**config.mk**
```make
export PLATFORM = asap7
export DESIGN_NAME = top_cpu
export DESIGN_NICKNAME = d
export VERILOG_FILES = /design/src/rtl/top_pkg.sv /design/src/rtl/data_mem.sv /design/src/rtl/top_cpu.sv
export SDC_FILE = /design/constraint.sdc
export NUM_CORES = 1
export LEC_CHECK = 0
export ABC_AREA = 1
export BUFFER_PORTS_ARGS = -buffer_cell BUFx2_ASAP7_75t_R
export CAP_MARGIN = 0
export CORE_AREA = 3 3 7.1 7.3
export CORNER = TC
export DETAILED_ROUTE_END_ITERATION = 6
export DIE_AREA = 0 0 10.1 10.3
export PLACE_DENSITY = 0.49
export SYNTH_ARGS = -nofsm -noshare
export SYNTH_HDL_FRONTEND = slang
export SYNTH_SLANG_ARGS = --single-unit
```
**constraint.sdc**
```tcl
# times in ps, capacitances in fF
create_clock -name clk -period 410 [get_ports clk]
set_input_delay 61.5 -clock clk [delete_from_list [all_inputs] [get_ports clk]]
set_output_delay 61.5 -clock clk [all_outputs]
set_load 0.5 [all_outputs]
```
**src/rtl/top_pkg.sv**
```systemverilog
// Shared types and constants for the top_cpu shift-add multiplier slice.
// Optional build macro used by this slice: TOP_SIGNED_MUL_EN.
package top_pkg;

    localparam int DATA_W    = 8;
    localparam int PROD_W    = 16;
    localparam int MUL_STEPS = 8;
    localparam int CNT_W     = 3;

    typedef enum logic [2:0] {
        IDLE   = 3'd0,
        LOAD_A = 3'd1,
        LOAD_B = 3'd2,
        MUL    = 3'd3,
        ST_LO  = 3'd4,
        ST_HI  = 3'd5,
        DONE   = 3'd6
    } state_t;

endpackage

```
**src/rtl/data_mem.sv**
```systemverilog
// Single-port byte RAM: combinational read, synchronous write, no reset
// so that preloaded contents survive a reset of the surrounding logic.
module data_mem #(
    parameter int ADDR_W = 8,
    parameter int DATA_W = 8
) (
    input  logic              i_clk,
    input  logic              i_we,
    input  logic [ADDR_W-1:0] i_addr,
    input  logic [DATA_W-1:0] i_wdata,
    output logic [DATA_W-1:0] o_rdata
);

    logic [DATA_W-1:0] my_memory [0:(1<<ADDR_W)-1];

    assign o_rdata = my_memory[i_addr];

    always_ff @(posedge i_clk) begin
        if (i_we) begin
            my_memory[i_addr] <= i_wdata;
        end
    end

endmodule

```
**src/rtl/top_cpu.sv**
```systemverilog
// Self-contained compute top: loads two bytes, shift-add multiplies them and
// stores the 16-bit product. TOP_SIGNED_MUL_EN selects two's-complement operands.
module top_cpu
    import top_pkg::*;
#(
    parameter int ADDR_W = 8,
    parameter int SRC_A  = 0,
    parameter int SRC_B  = 1,
    parameter int DST    = 2
) (
    input  logic clk,
    input  logic reset,
    output logic done
);

    // Truncation to ADDR_W makes DST+1 wrap around the memory.
    localparam logic [ADDR_W-1:0] L_SRC_A  = ADDR_W'(SRC_A);
    localparam logic [ADDR_W-1:0] L_SRC_B  = ADDR_W'(SRC_B);
    localparam logic [ADDR_W-1:0] L_DST_LO = ADDR_W'(DST);
    localparam logic [ADDR_W-1:0] L_DST_HI = ADDR_W'(DST + 1);
    localparam logic [CNT_W-1:0]  L_LAST   = CNT_W'(MUL_STEPS - 1);

    state_t              r_state;
    state_t              w_next_state;
    logic [PROD_W-1:0]   r_acc;
    logic [PROD_W-1:0]   r_mcand;
    logic [DATA_W-1:0]   r_mplier;
    logic [CNT_W-1:0]    r_cnt;
    logic                r_done;

    logic [ADDR_W-1:0]   w_addr;
    logic                w_we;
    logic [DATA_W-1:0]   w_wdata;
    logic [DATA_W-1:0]   w_rdata;
    logic [PROD_W-1:0]   w_mcand_ext;

    data_mem #(
        .ADDR_W (ADDR_W),
        .DATA_W (DATA_W)
    ) dm1 (
        .i_clk   (clk),
        .i_we    (w_we),
        .i_addr  (w_addr),
        .i_wdata (w_wdata),
        .o_rdata (w_rdata)
    );

`ifdef TOP_SIGNED_MUL_EN
    assign w_mcand_ext = {{(PROD_W-DATA_W){w_rdata[DATA_W-1]}}, w_rdata};
`else
    assign w_mcand_ext = {{(PROD_W-DATA_W){1'b0}}, w_rdata};
`endif

    assign done = r_done;

    always_ff @(posedge clk or negedge reset) begin
        if (!reset) begin
            r_state <= IDLE;
        end else begin
            r_state <= w_next_state;
        end
    end

    always_comb begin
        w_next_state = r_state;
        w_addr       = L_SRC_A;
        w_we         = 1'b0;
        w_wdata      = r_acc[DATA_W-1:0];
        case (r_state)
            IDLE:   w_next_state = LOAD_A;
            LOAD_A: w_next_state = LOAD_B;
            LOAD_B: begin
                w_addr       = L_SRC_B;
                w_next_state = MUL;
            end
            MUL: begin
                if (r_cnt == L_LAST) begin
                    w_next_state = ST_LO;
                end
            end
            ST_LO: begin
                w_addr       = L_DST_LO;
                w_we         = 1'b1;
                w_wdata      = r_acc[DATA_W-1:0];
                w_next_state = ST_HI;
            end
            ST_HI: begin
                w_addr       = L_DST_HI;
                w_we         = 1'b1;
                w_wdata      = r_acc[PROD_W-1:DATA_W];
                w_next_state = DONE;
            end
            DONE:    w_next_state = DONE;
            default: w_next_state = IDLE;
        endcase
    end

    always_ff @(posedge clk or negedge reset) begin
        if (!reset) begin
            r_acc    <= '0;
            r_mcand  <= '0;
            r_mplier <= '0;
            r_cnt    <= '0;
            r_done   <= 1'b0;
        end else begin
            case (r_state)
                LOAD_A: begin
                    r_mcand <= w_mcand_ext;
                    r_acc   <= '0;
                end
                LOAD_B: begin
                    r_mplier <= w_rdata;
                    r_cnt    <= '0;
                end
                MUL: begin
                    if (r_mplier[0]) begin
`ifdef TOP_SIGNED_MUL_EN
                        // Multiplier MSB carries weight -128 in two's complement.
                        if (r_cnt == L_LAST) begin
                            r_acc <= r_acc - r_mcand;
                        end else begin
                            r_acc <= r_acc + r_mcand;
                        end
`else
                        r_acc <= r_acc + r_mcand;
`endif
                    end
                    r_mcand  <= r_mcand << 1;
                    r_mplier <= r_mplier >> 1;
                    r_cnt    <= r_cnt + 1'b1;
                end
                ST_HI:   r_done <= 1'b1;
                default: ;
            endcase
        end
    end

endmodule

```
# Word-level counts from Yosys, hierarchy flattened
# Index checks and enable logic that the tools add are counted.
op_classes:
  n_addsub: 1
  n_eq_ne: 8
  muxes: 3
  n_reduce_logical: 3
op_table:
  columns: ["cell", "count"]
  rows:
  - ["$pmux W3 S6", 1]
  - ["$eq A3 B3 Y1 const B", 4]
  - ["$eq A3 B2 Y1 const B", 2]
  - ["$pmux W3 S2", 1]
  - ["$add A3 B1 Y3 const B", 1]
  - ["$eq A3 B1 Y1 const B", 1]
  - ["$logic_not A3 Y1", 1]
  - ["$mux W3", 1]
  - ["$ne A2 B2 Y1 const B", 1]
  - ["$reduce_bool A2 Y1", 1]
  - ["$reduce_or A2 Y1", 1]
word_totals:
  register_bits: 7
  input_bits: 2
  out_inout_bits: 1
  word_cells: 18

# Logic depth before layout (Yosys ltp)
# Gate-level depths: netlist (run 1).
depth:
  depth_word: 3
  depth_mapped: 4
  depth_no_buf: 4

# Worst setup path after synthesis (run 1)
# No wires, ideal clock.
synth_path:
  path_type: "reg-to-reg"
  startpoint: "register r_state[2]"
  endpoint: "register r_cnt[0]"
  setup_time_ps: 25.7
  t_arrival_ps: 147.4
  required_time_ps: 384.3
  setup_slack_ps: 236.9
  path_stages_with_launch: 5
  n_path_buf: 1
  synth_period_minus_slack_ps: 173.1
  path_cell_list: "DFFASRHQNx1 -> INVx2 -> OR3x1 -> BUFx6f -> AOI21x1"
synth_via:
  elab_chain_cells: 2
  elab_cells_between_ends: 4
  cone_classes: "2 x eq/ne; 1 x mux; 1 x reduce/logical"
synth_lines:
  columns: ["element", "line_no", "text"]
  rows:
  - ["start: declaration", "top_cpu.sv:23", "state_t r_state;"]
  - ["start signal: assignment", "top_cpu.sv:60", "r_state <= w_next_state;"]
  - ["$eq A3 B2 Y1", null, null]
  - ["$pmux W3 S2 / $reduce_bool A2 Y1 (equally long branches)", null, null]
  - ["end signal: assignment", "top_cpu.sv:130", "r_cnt <= r_cnt + 1'b1;"]
  - ["end: declaration", "top_cpu.sv:28", "logic [CNT_W-1:0] r_cnt;"]
# Parallel ways exist; a longest one is shown, timed or not.
# A chain may end at the register's enable or synchronous reset.

# Final worst setup path (run 1)
layout_path:
  startpoint: "register r_done, in the netlist done"
  endpoint: "output done"
layout_lines:
  columns: ["element", "line_no", "text"]
  rows:
  - ["start: declaration", "top_cpu.sv:29", "logic r_done;"]
  - ["start signal: assignment", "top_cpu.sv:104", "r_done <= 1'b0;"]
  - ["start signal: assignment", "top_cpu.sv:132", "ST_HI: r_done <= 1'b1;"]
  - ["end: declaration", "top_cpu.sv:13", "output logic done"]
# No word-level cell between the ends.

==> impl_table.tex, run 1 <==
\begin{tabular}{lr}
\hline
Metric & Value \\
\hline
\multicolumn{2}{l}{\textbf{Synth}} \\
Count of distinct cell types in the synthesized netlist & 14 \\
Top cells by area in the synthesized netlist & DFFASRHQNx1, OAI21x1, AO21x1 \\
Number of storage elements in the synthesis netlist & 7 \\
Mapped Area & 5.22 µm² \\
Post-synth top area share & 50.8\% \\
Number of standard cells after synthesis & 35 \\
Yosys warns & 1 \\
Average cell area after synthesis & 0.149 µm² \\
Sequential area share after synthesis & 50.8\% \\
Leading area contributor after synthesis & DFFASRHQNx1 \\
\multicolumn{2}{l}{\textbf{Hold path}} \\
Worst hold path type & in -> async \\
\multicolumn{2}{l}{\textbf{Timing}} \\
Worst clock skew on the final layout & 1.73 ps \\
Final critical-path required period & 188 ps \\
Share of the clock period used by the worst path & 45.8\% \\
Setup violation total in the final timing report & 0 \\
Total count of hold-check failures in the final report & 0 \\
Number of max-slew violations in the final report & 0 \\
Worst rel slew slack & 79.1\% \\
Actual slew at the worst max-slew pin & 66.8 ps \\
Top achievable clock speed & 5.33 GHz \\
Setup TNS & 0 ps \\
Hold slack final & 18.8 ps \\
Setup repair after global routing missed its margin & no \\
\multicolumn{2}{l}{\textbf{Die}} \\
Die H & 10.3 µm \\
CORE AREA & 16.4 µm² \\
Die Wd & 10.1 µm \\
Initial cell density of the core & 31.8\% \\
Standard-cell row count & 15 \\
DIE AREA & 104 µm² \\
Number of placed I/O pins & 3 \\
\multicolumn{2}{l}{\textbf{Route}} \\
Routed vias & 317 \\
Total wire length after detailed routing & 80 µm \\
Average wire per cell in the routed design & 1.05 µm \\
Ratio of routed vias to standard cells & 4.17 \\
First-iteration detailed-routing DRC count & 17 \\
Number of detailed-routing iterations run before antenna repair & 2 \\
Remaining DRCs & 0 \\
Number of routed nets with antenna violations & 0 \\
\multicolumn{2}{l}{\textbf{Clock network}} \\
Insertion delay to the later sink of the worst-skew pair & 37 ps \\
Post-CTS Hold Fix Bufs & 0 \\
Clock tree from TritonCTS & built \\
Clock root buffer master & BUFx2 \\
TritonCTS buffer count & 3 \\
Maximum count of clock buffers along a single path & 2 \\
Total number of H-tree levels & 1 \\
Setup Fix Bufs, Post-CTS & 0 \\
Resize count post-CTS & 0 \\
Register clock-pin slew on the reported worst setup and hold paths & 15 ps \\
Sink Count & 7 \\
\multicolumn{2}{l}{\textbf{Pwr}} \\
Cell internal power dissipation & 23.6 µW \\
PD cells & 4780 nW/µm² \\
Clock network fraction of design power & 54.1\% \\
Switching power as a share of total power & 25.9\% \\
Max rail drop VDD & 853 µV \\
Total net switching power & 8.25 µW \\
Combinational group share of total power & 3.1\% \\
Sequential fraction of design power & 42.8\% \\
Leakage power & 4.68 nW \\
\multicolumn{2}{l}{\textbf{Worst setup path}} \\
Worst r2r path cells & 3 \\
Startpoint of the most critical register-to-register path & r\_state[2]\$\_DFFE\_PN0P\_ \\
Destination of the worst register-to-register timing path & r\_cnt[2]\$\_DFFE\_PN0P\_ \\
Critical path data required time & 349 ps \\
Worst-path maximum fanout & 2 \\
Crit start category & flop \\
Endpoint class of the critical path & output pin \\
Signal arrival time at the worst endpoint & 126 ps \\
Internal reg-to-reg setup slack & 223 ps \\
Worst Setup Path Type & reg -> out \\
\multicolumn{2}{l}{\textbf{Layout}} \\
Most frequent cells in the layout & DFFASRHQNx1, TIEHIx1, INVx1, BUFx2 \\
Fraction of layout cells with a size suffix above 1 & 23.9\% \\
Diodes inserted & 0 \\
Fillers & 98 \\
Final net count & 49 \\
Area added between synthesis and finish & 27.4\% \\
\multicolumn{2}{l}{\textbf{Global route}} \\
Global-route usage over all layers & 1.10\% \\
Remaining global-route overflow & 0 \\
Pin count of the biggest net entering global routing & 8 \\
Wire length of the first global-routing pass & 137 µm \\
Most heavily used metal layer in global routing & M2 \\
Global-route M2 utilization & 2.39\% \\
Vias in the first global route & 296 \\
Global-route M4 utilization & 0.943\% \\
Global routing usage on M3 & 1.62\% \\
\multicolumn{2}{l}{\textbf{Placement}} \\
\# port buffers & 2 \\
Last weighted congestion value of the routability-driven placer & 0.447 \\
HPWL Detailed & 67.2 µm \\
\multicolumn{2}{l}{\textbf{Flow run}} \\
Maximum capacitance violations & 0 \\
\multicolumn{2}{l}{\textbf{Status}} \\
Run status & finished, final reports clean \\
\hline
\end{tabular}
-- power by group through the flow --
stage | clock (mW) | sequential [mW] | combinational (mW)
2_1_floorplan | 0 | 0.0139 | 0.000455
3_3_place_gp | 0 | 0.0139 | 0.000970
3_5_place_dp | 0 | 0.0139 | 0.000979
4_1_cts | 0.0176 | 0.0136 | 0.000981
5_1_grt | 0.0186 | 0.0136 | 0.00109
6_report | 0.0172 | 0.0136 | 0.000980
-- Yosys cell counts (all sizes together) --
library cell  count
NOR2              2
OR3               1
XOR2              1
AO21              5
XNOR2             2
OAI21             5
TIEHI             1
INV               7
AOI21             1
AND3              1
AND2              1
BUF               1
DFFASRHQN         7
-- state kept, by name, indices dropped and copies added (netlist names) --
| name | cells |
|---|---|
| r_cnt | 3 |
| done | 1 |
| r_state | 3 |
-- worst max-delay path by stage --
stage / depth (start not counted) / endpoint / slack, ps / start
floorplan: 4 / r_cnt[0]$_DFFE_PN0P_ / 237 / r_state[2]$_DFFE_PN0P_
global placement: 3 / r_cnt[2]$_DFFE_PN0P_ / 223 / r_state[2]$_DFFE_PN0P_
detailed placement: 3 / r_state[2]$_DFFE_PN0P_ / 220 / r_state[2]$_DFFE_PN0P_
CTS: 2 / done / 219 / done$_DFFE_PN0P_
global route: 2 / done / 215 / done$_DFFE_PN0P_
finish: 2 / done / 222 / done$_DFFE_PN0P_
-- per-layer routing --
layer	share of wire, %	wire, µm
M2	46	37
M3	44	35
M4	6.3	5
M5	2.5	2
M6	0	0
M7	0	0
-- area by class of cell --
| type | count | area, µm² | share of cell area [%] |
|---|---|---|---|
| tap | 30 | 0.875 | 13.2 |
| clock buffer | 4 | 0.292 | 4.39 |
| inverter | 7 | 0.321 | 4.82 |
| sequential | 7 | 2.65 | 39.9 |
| timing repair buffer | 2 | 0.146 | 2.19 |
| multi-input combinational | 19 | 2.06 | 30.9 |
| tie | 7 | 0.306 | 4.61 |
-- per-stage QoR --
step                power [mW]  instance area, µm²  worst slack, ps  util (%)  std cells
floorplan               0.0144                5.48              237         -         41
global placement        0.0149                6.36              223      38.8         72
global route            0.0333                6.65              215      40.5         76
CTS                     0.0322                6.65              219      40.5         76
detailed placement      0.0149                6.36              220      38.8         72
finish                  0.0318                6.65              222      40.5         76
-- worst max-delay path, cell delays in order, from the launching register on --
cell and delay [ps]:
DFFASRHQNx1 55, INVx1 15, BUFx2 20
-- cell families after synthesis --
group | after synthesis | synth area share [%]
AOI/OAI and AO/OA | 11 | 21.8
xor gates and xnor gates | 3 | 9.22
buffers and inverters | 8 | 8.94
DFF | 7 | 50.8
other | 1 | 0.838
and+or+nand+nor | 5 | 8.38
Power figures use the tool's default switching activity.
==> run 2: changes to the inputs <==
PLACE_DENSITY = 0.5   (was 0.49)
clock period = 150 ps   (was 410 ps; I/O delays follow)
==> impl_table.tex, run 2 (synthesized netlist as in run 1, its figures left out) <==
\begin{tabular}{lr}
\hline
Metric & Value \\
\hline
\multicolumn{2}{l}{\textbf{Status}} \\
Violations in the final reports & setup timing \\
Run status & finished with violations \\
\multicolumn{2}{l}{\textbf{Timing}} \\
Final critical-path required period & 158 ps \\
Number of max-slew violations in the final report & 0 (unchanged) \\
Worst clock skew on the final layout & 2.34 ps (+0.607 ps) \\
Actual slew at the worst max-slew pin & 38.7 ps (-28.1 ps) \\
Final setup slack of the worst path & -8.09 ps (-230 ps) \\
Hold slack final & 10.2 ps (-8.65 ps) \\
Worst rel slew slack & 87.9\% (+8.8 points) \\
Total count of hold-check failures in the final report & 0 (unchanged) \\
Top achievable clock speed & 6.33 GHz \\
Setup violation total in the final timing report & 6 (+6) \\
Setup repair after global routing missed its margin & yes \\
Share of the clock period used by the worst path & 105\% \\
Setup TNS & -45.0 ps (-45.0 ps) \\
\multicolumn{2}{l}{\textbf{Pwr}} \\
Combinational group share of total power & 4.0\% (+0.9 points) \\
Max rail drop VDD & 4100 µV (+380\%) \\
Clock network fraction of design power & 53.3\% (-0.8 points) \\
Leakage power & 6.92 nW (+48\%) \\
Switching power as a share of total power & 25.5\% (-0.47 points) \\
Power after layout & 87.3 µW (+170\%) \\
Cell internal power dissipation & 65.0 µW (+180\%) \\
Sequential fraction of design power & 42.7\% (about the same) \\
Total net switching power & 22.2 µW (+170\%) \\
PD cells & 11400 nW/µm² (+140\%) \\
\multicolumn{2}{l}{\textbf{Worst setup path}} \\
Startpoint of the most critical register-to-register path & r\_state[1]\$\_DFFE\_PN0P\_ \\
Internal reg-to-reg setup slack & -8 ps (-231 ps) \\
Critical path data required time & 169 ps (-179 ps) \\
Crit start category & flop \\
Signal arrival time at the worst endpoint & 177 ps (+51 ps) \\
Worst-path maximum fanout & 6 (+4) \\
Destination of the worst register-to-register timing path & r\_cnt[1]\$\_DFFE\_PN0P\_ \\
CP cell instances & OR3x2 -> OAI21x1 \\
Slowest stage cell, crit path & DFFASRHQNx1 \\
Endpoint class of the critical path & flop \\
Critical Path Max Stage Delay & 69 ps (+14 ps) \\
Worst r2r path cells & 2 (-1) \\
Worst Setup Path Type & reg -> reg \\
\multicolumn{2}{l}{\textbf{Placement}} \\
Post-Place Setup Slack & -21.4 ps (-241 ps) \\
Post-place instance area & 6.79 µm² (+6.9\%) \\
Last weighted congestion value of the routability-driven placer & 0.463 (+3.6\%) \\
HPWL Detailed & 68.2 µm (+1.5\%) \\
\# port buffers & 2 (unchanged) \\
\multicolumn{2}{l}{\textbf{Layout}} \\
Diodes inserted & 0 (unchanged) \\
Leading cell type in the layout, fill and taps excluded & BUFx3 \\
FF+latch area & 2.65 µm² (unchanged) \\
Combined area of the multi-input logic cells & 2.13 µm² (+3.5\%) \\
Fraction of layout cells with a size suffix above 1 & 40.4\% (+16 points) \\
Area added between synthesis and finish & 46.9\% \\
Fillers & 92 (-6.1\%) \\
Final net count & 60 (+22\%) \\
Most frequent cells in the layout & BUFx3, BUFx2, DFFASRHQNx1, TIEHIx1, INVx1 \\
Fin area & 7.67 µm² (+15\%) \\
\multicolumn{2}{l}{\textbf{Hold path}} \\
Worst hold path type & in -> async \\
\multicolumn{2}{l}{\textbf{Die}} \\
DIE AREA & 104 µm² (unchanged) \\
Standard-cell row count & 15 (unchanged) \\
Die H & 10.3 µm (unchanged) \\
CORE AREA & 16.4 µm² (unchanged) \\
Die Wd & 10.1 µm (unchanged) \\
Number of placed I/O pins & 3 (unchanged) \\
Initial cell density of the core & 31.8\% (unchanged) \\
\multicolumn{2}{l}{\textbf{Global route}} \\
Remaining global-route overflow & 0 (unchanged) \\
Wire length of the first global-routing pass & 144 µm (+5.1\%) \\
Vias in the first global route & 380 (+28\%) \\
Global-route usage over all layers & 1.13\% (+0.033 points) \\
Pin count of the biggest net entering global routing & 8 (unchanged) \\
\multicolumn{2}{l}{\textbf{Route}} \\
First-iteration detailed-routing DRC count & 3 (-14) \\
Ratio of routed vias to standard cells & 3.94 (-5.5\%) \\
Total wire length after detailed routing & 83 µm (+3.8\%) \\
Number of routed nets with antenna violations & 0 (unchanged) \\
Remaining DRCs & 0 (unchanged) \\
Average wire per cell in the routed design & 0.954 µm (-9.4\%) \\
Number of detailed-routing iterations run before antenna repair & 2 (unchanged) \\
Routed vias & 343 (+8.2\%) \\
\multicolumn{2}{l}{\textbf{Clock network}} \\
Maximum count of clock buffers along a single path & 2 (unchanged) \\
Sink Count & 7 (unchanged) \\
Register clock-pin slew on the reported worst setup and hold paths & 15 ps (about the same) \\
Clock tree from TritonCTS & built \\
Insertion delay to the later sink of the worst-skew pair & 37 ps (about the same) \\
Total number of H-tree levels & 1 (unchanged) \\
Clock root buffer master & BUFx2 \\
TritonCTS buffer count & 3 (unchanged) \\
\multicolumn{2}{l}{\textbf{Flow run}} \\
Maximum capacitance violations & 0 (unchanged) \\
\hline
\end{tabular}
## run 2: cell types whose count changed in the layout (fill, tap and decap cells not counted)
cell,change
AND2x4,+1
BUFx2,+1
AND2x2,-1
BUFx3,+10
OR3x2,+1
OR3x1,-1
## run 2: what timing repair did
item,4_1_cts,5_1_grt
gates resized for setup,3,0
pin swaps,0,1
endpoints found under the hold margin,7,0
hold buffers,2,0
setup endpoints to repair,7,7
setup buffers,2,2
## run 2: metrics by stage
step / cells / util (%)
after CTS: 85 / 45.7
final: 87 / 46.8
after global routing: 87 / 46.8
after floorplan: 41 / -
after global placement: 77 / 41.4
after detailed placement: 77 / 41.4
## run 2: area by class of cell
class / count / share of cell area (%)
Tie cell: 7 / 3.99
Timing Repair Buffer: 13 / 14.3
Inverter: 7 / 4.18
Multi-Input combinational cell: 19 / 27.8
Tap cell: 30 / 11.4
Clock buffer: 4 / 3.80
Sequential cell: 7 / 34.6
## run 2: worst max path at each step
stage	start	to	slack (ps)	cells after the start
6_report	r_state[1]$_DFFE_PN0P_	r_cnt[1]$_DFFE_PN0P_	-8	2
5_1_grt	r_state[1]$_DFFE_PN0P_	r_cnt[1]$_DFFE_PN0P_	-13	2
4_1_cts	r_state[1]$_DFFE_PN0P_	r_cnt[1]$_DFFE_PN0P_	-8	2
3_5_place_dp	r_state[1]$_DFFE_PN0P_	r_cnt[1]$_DFFE_PN0P_	-21	2
3_3_place_gp	r_state[1]$_DFFE_PN0P_	r_cnt[1]$_DFFE_PN0P_	-18	2
2_1_floorplan	r_state[2]$_DFFE_PN0P_	r_cnt[0]$_DFFE_PN0P_	-23	4
## run 2: critical path: cells and delay by family (launching register included)
family / cells / cell delay [ps]
compound gates: 1 / 17
simple gates: 1 / 54
flops: 1 / 69
## run 2: power groups by stage
stage	Clock [mW]	Combinational, mW	Sequential, mW
floorplan	0	0.00124	0.0381
global placement	0	0.00265	0.0381
detailed placement	0	0.00264	0.0381
CTS	0.0473	0.00351	0.0372
global route	0.0500	0.00387	0.0372
finish	0.0465	0.00351	0.0372
## run 2: layer usage
metal,vias to the layer above,GRT usage (%),wire [µm]
M3,19,2.10,41
M7,-,0,0
M6,0,0,0
M5,0,0.114,0
M4,0,1.41,11
M1,145,-,-
M2,179,1.98,30
==> run 3: changes to the inputs <==
clock period = 130 ps   (was 150 ps; I/O delays follow)
==> impl_table.tex, run 3 (synthesized netlist as in run 1, its figures left out) <==
\begin{tabular}{lr}
\hline
Metric & Value \\
\hline
\multicolumn{2}{l}{\textbf{Status}} \\
Run status & finished with violations \\
Violations in the final reports & setup timing \\
\multicolumn{2}{l}{\textbf{Die}} \\
Number of placed I/O pins & 3 (unchanged) \\
Die H & 10.3 µm (unchanged) \\
Die Wd & 10.1 µm (unchanged) \\
DIE AREA & 104 µm² (unchanged) \\
Standard-cell row count & 15 (unchanged) \\
CORE AREA & 16.4 µm² (unchanged) \\
Initial cell density of the core & 31.8\% (unchanged) \\
\multicolumn{2}{l}{\textbf{Timing}} \\
Setup TNS & -188 ps (-143 ps) \\
Final critical-path required period & 158 ps (+0.293 ps) \\
Top achievable clock speed & 6.31 GHz (-0.18\%) \\
Setup repair after global routing missed its margin & yes \\
Actual slew at the worst max-slew pin & 39.2 ps (+0.459 ps) \\
Hold slack final & 8.46 ps (-1.74 ps) \\
Final setup slack of the worst path & -28.4 ps (-20.3 ps) \\
Share of the clock period used by the worst path & 122\% (+16 points) \\
Worst clock skew on the final layout & 2.04 ps (-0.301 ps) \\
Total count of hold-check failures in the final report & 0 (unchanged) \\
Worst rel slew slack & 87.8\% (-0.14 points) \\
Number of max-slew violations in the final report & 0 (unchanged) \\
Setup violation total in the final timing report & 8 (+2) \\
\multicolumn{2}{l}{\textbf{Clock network}} \\
Clock tree from TritonCTS & built \\
Insertion delay to the later sink of the worst-skew pair & 37 ps (about the same) \\
TritonCTS buffer count & 3 (unchanged) \\
Clock root buffer master & BUFx2 \\
Register clock-pin slew on the reported worst setup and hold paths & 14 ps (about the same) \\
Total number of H-tree levels & 1 (unchanged) \\
Maximum count of clock buffers along a single path & 2 (unchanged) \\
Sink Count & 7 (unchanged) \\
\multicolumn{2}{l}{\textbf{Worst setup path}} \\
Worst-path maximum fanout & 6 (unchanged) \\
Critical path data required time & 148 ps (-22 ps) \\
Worst Setup Path Type & reg -> reg \\
Endpoint class of the critical path & flop \\
Signal arrival time at the worst endpoint & 176 ps (about the same) \\
Crit start category & flop \\
\multicolumn{2}{l}{\textbf{Placement}} \\
Post-Place Setup Slack & -41.2 ps (-19.8 ps) \\
HPWL Detailed & 70.2 µm (+2.9\%) \\
Instance count after placement with tap cells included & 77 (unchanged) \\
Post-place instance area & 6.79 µm² (unchanged) \\
\# port buffers & 2 (unchanged) \\
Last weighted congestion value of the routability-driven placer & 0.464 (about the same) \\
\multicolumn{2}{l}{\textbf{Route}} \\
Number of routed nets with antenna violations & 0 (unchanged) \\
Remaining DRCs & 0 (unchanged) \\
Routed vias & 352 (+2.6\%) \\
Total wire length after detailed routing & 85 µm (+2.4\%) \\
Number of detailed-routing iterations run before antenna repair & 2 (unchanged) \\
Ratio of routed vias to standard cells & 4.05 (+2.6\%) \\
Average wire per cell in the routed design & 0.977 µm (+2.4\%) \\
First-iteration detailed-routing DRC count & 5 (+2) \\
\multicolumn{2}{l}{\textbf{Global route}} \\
Remaining global-route overflow & 0 (unchanged) \\
Pin count of the biggest net entering global routing & 8 (unchanged) \\
Wire length of the first global-routing pass & 153 µm (+6.3\%) \\
Vias in the first global route & 378 (-0.53\%) \\
Global-route usage over all layers & 1.19\% (+0.059 points) \\
\multicolumn{2}{l}{\textbf{Pwr}} \\
Max rail drop VDD & 3830 µV (-6.6\%) \\
Leakage power & 6.92 nW (about the same) \\
PD cells & 13100 nW/µm² (+15\%) \\
\multicolumn{2}{l}{\textbf{Layout}} \\
Fraction of layout cells with a size suffix above 1 & 40.4\% (unchanged) \\
Final cell count without fillers & 87 (unchanged) \\
Most frequent cells in the layout & BUFx3, BUFx2, DFFASRHQNx1, TIEHIx1, INVx1 \\
Final net count & 60 (unchanged) \\
Leading cell type in the layout, fill and taps excluded & BUFx3 \\
Fin area & 7.67 µm² (unchanged) \\
Diodes inserted & 0 (unchanged) \\
Area added between synthesis and finish & 46.9\% (unchanged) \\
\multicolumn{2}{l}{\textbf{Flow run}} \\
Maximum capacitance violations & 0 (unchanged) \\
\multicolumn{2}{l}{\textbf{Hold path}} \\
Worst hold path type & in -> async \\
\hline
\end{tabular}
-- run 3: what timing repair did --
action | 4_1_cts | 5_1_grt
gates cloned | 0 | 0
setup buffers | 3 | 1
endpoints found under the setup margin | 8 | 8
hold endpoints to repair | 7 | 0
hold buffers | 2 | 0
gates resized for setup | 3 | 0
pin swaps | 1 | 0
-- run 3: through the flow --
step	total power, mW	utilization, %
2_1_floorplan	0.0454	-
3_3_place_gp	0.0470	41.4
3_5_place_dp	0.0471	41.4
4_1_cts	0.101	46.2
5_1_grt	0.104	46.8
6_report	0.100	46.8
-- run 3: path summary, 6_finish.rpt --
| path | startpoint | endpoint | slack [ps] | cells past startpoint |
|---|---|---|---|---|
| worst max-delay path | r_state[1]$_DFFE_PN0P_ | r_state[0]$_DFFE_PN0P_ | -28 | 2 |
| worst min-delay path | reset | r_cnt[1]$_DFFE_PN0P_ | 8 | 3 |
| worst max register to register | r_state[1]$_DFFE_PN0P_ | r_state[0]$_DFFE_PN0P_ | -28 | 2 |
| worst min register to register | r_cnt[0]$_DFFE_PN0P_ | r_cnt[0]$_DFFE_PN0P_ | 76 | 2 |
| max in group asynchronous | reset | r_state[0]$_DFFE_PN0P_ | 107 | 3 |
| min in group clk | r_cnt[0]$_DFFE_PN0P_ | r_cnt[0]$_DFFE_PN0P_ | 76 | 2 |
-- run 3: layout make-up --
cell class	instances	area, µm²
fillers	98	8.73
flip-flops and latches	7	2.65
multi-input cells	19	2.13
repair buffers	13	1.09
well taps	30	0.875
inverters	7	0.321
tie cells	7	0.306
clock buffers	4	0.292
-- run 3: report_power, final --
part	internal, mW	switching (mW)	total, mW
Combinational	0.00118	0.00289	0.00408
Clock	0.0309	0.0223	0.0532
Sequential	0.0430	0	0.0430
Total	0.0750	0.0252	0.100
-- run 3: per-layer routing --
metal | track usage, % | routed length [µm]
M6 | 0 | 0
M7 | 0 | 0
M5 | 0.342 | 0
M4 | 1.30 | 6
M3 | 2.16 | 42
M2 | 2.12 | 36
-- run 3: worst max-delay path: stages, from the launching register on --
cell and delay [ps]:
DFFASRHQNx1 69, OR3x2 54, OAI21x1 16
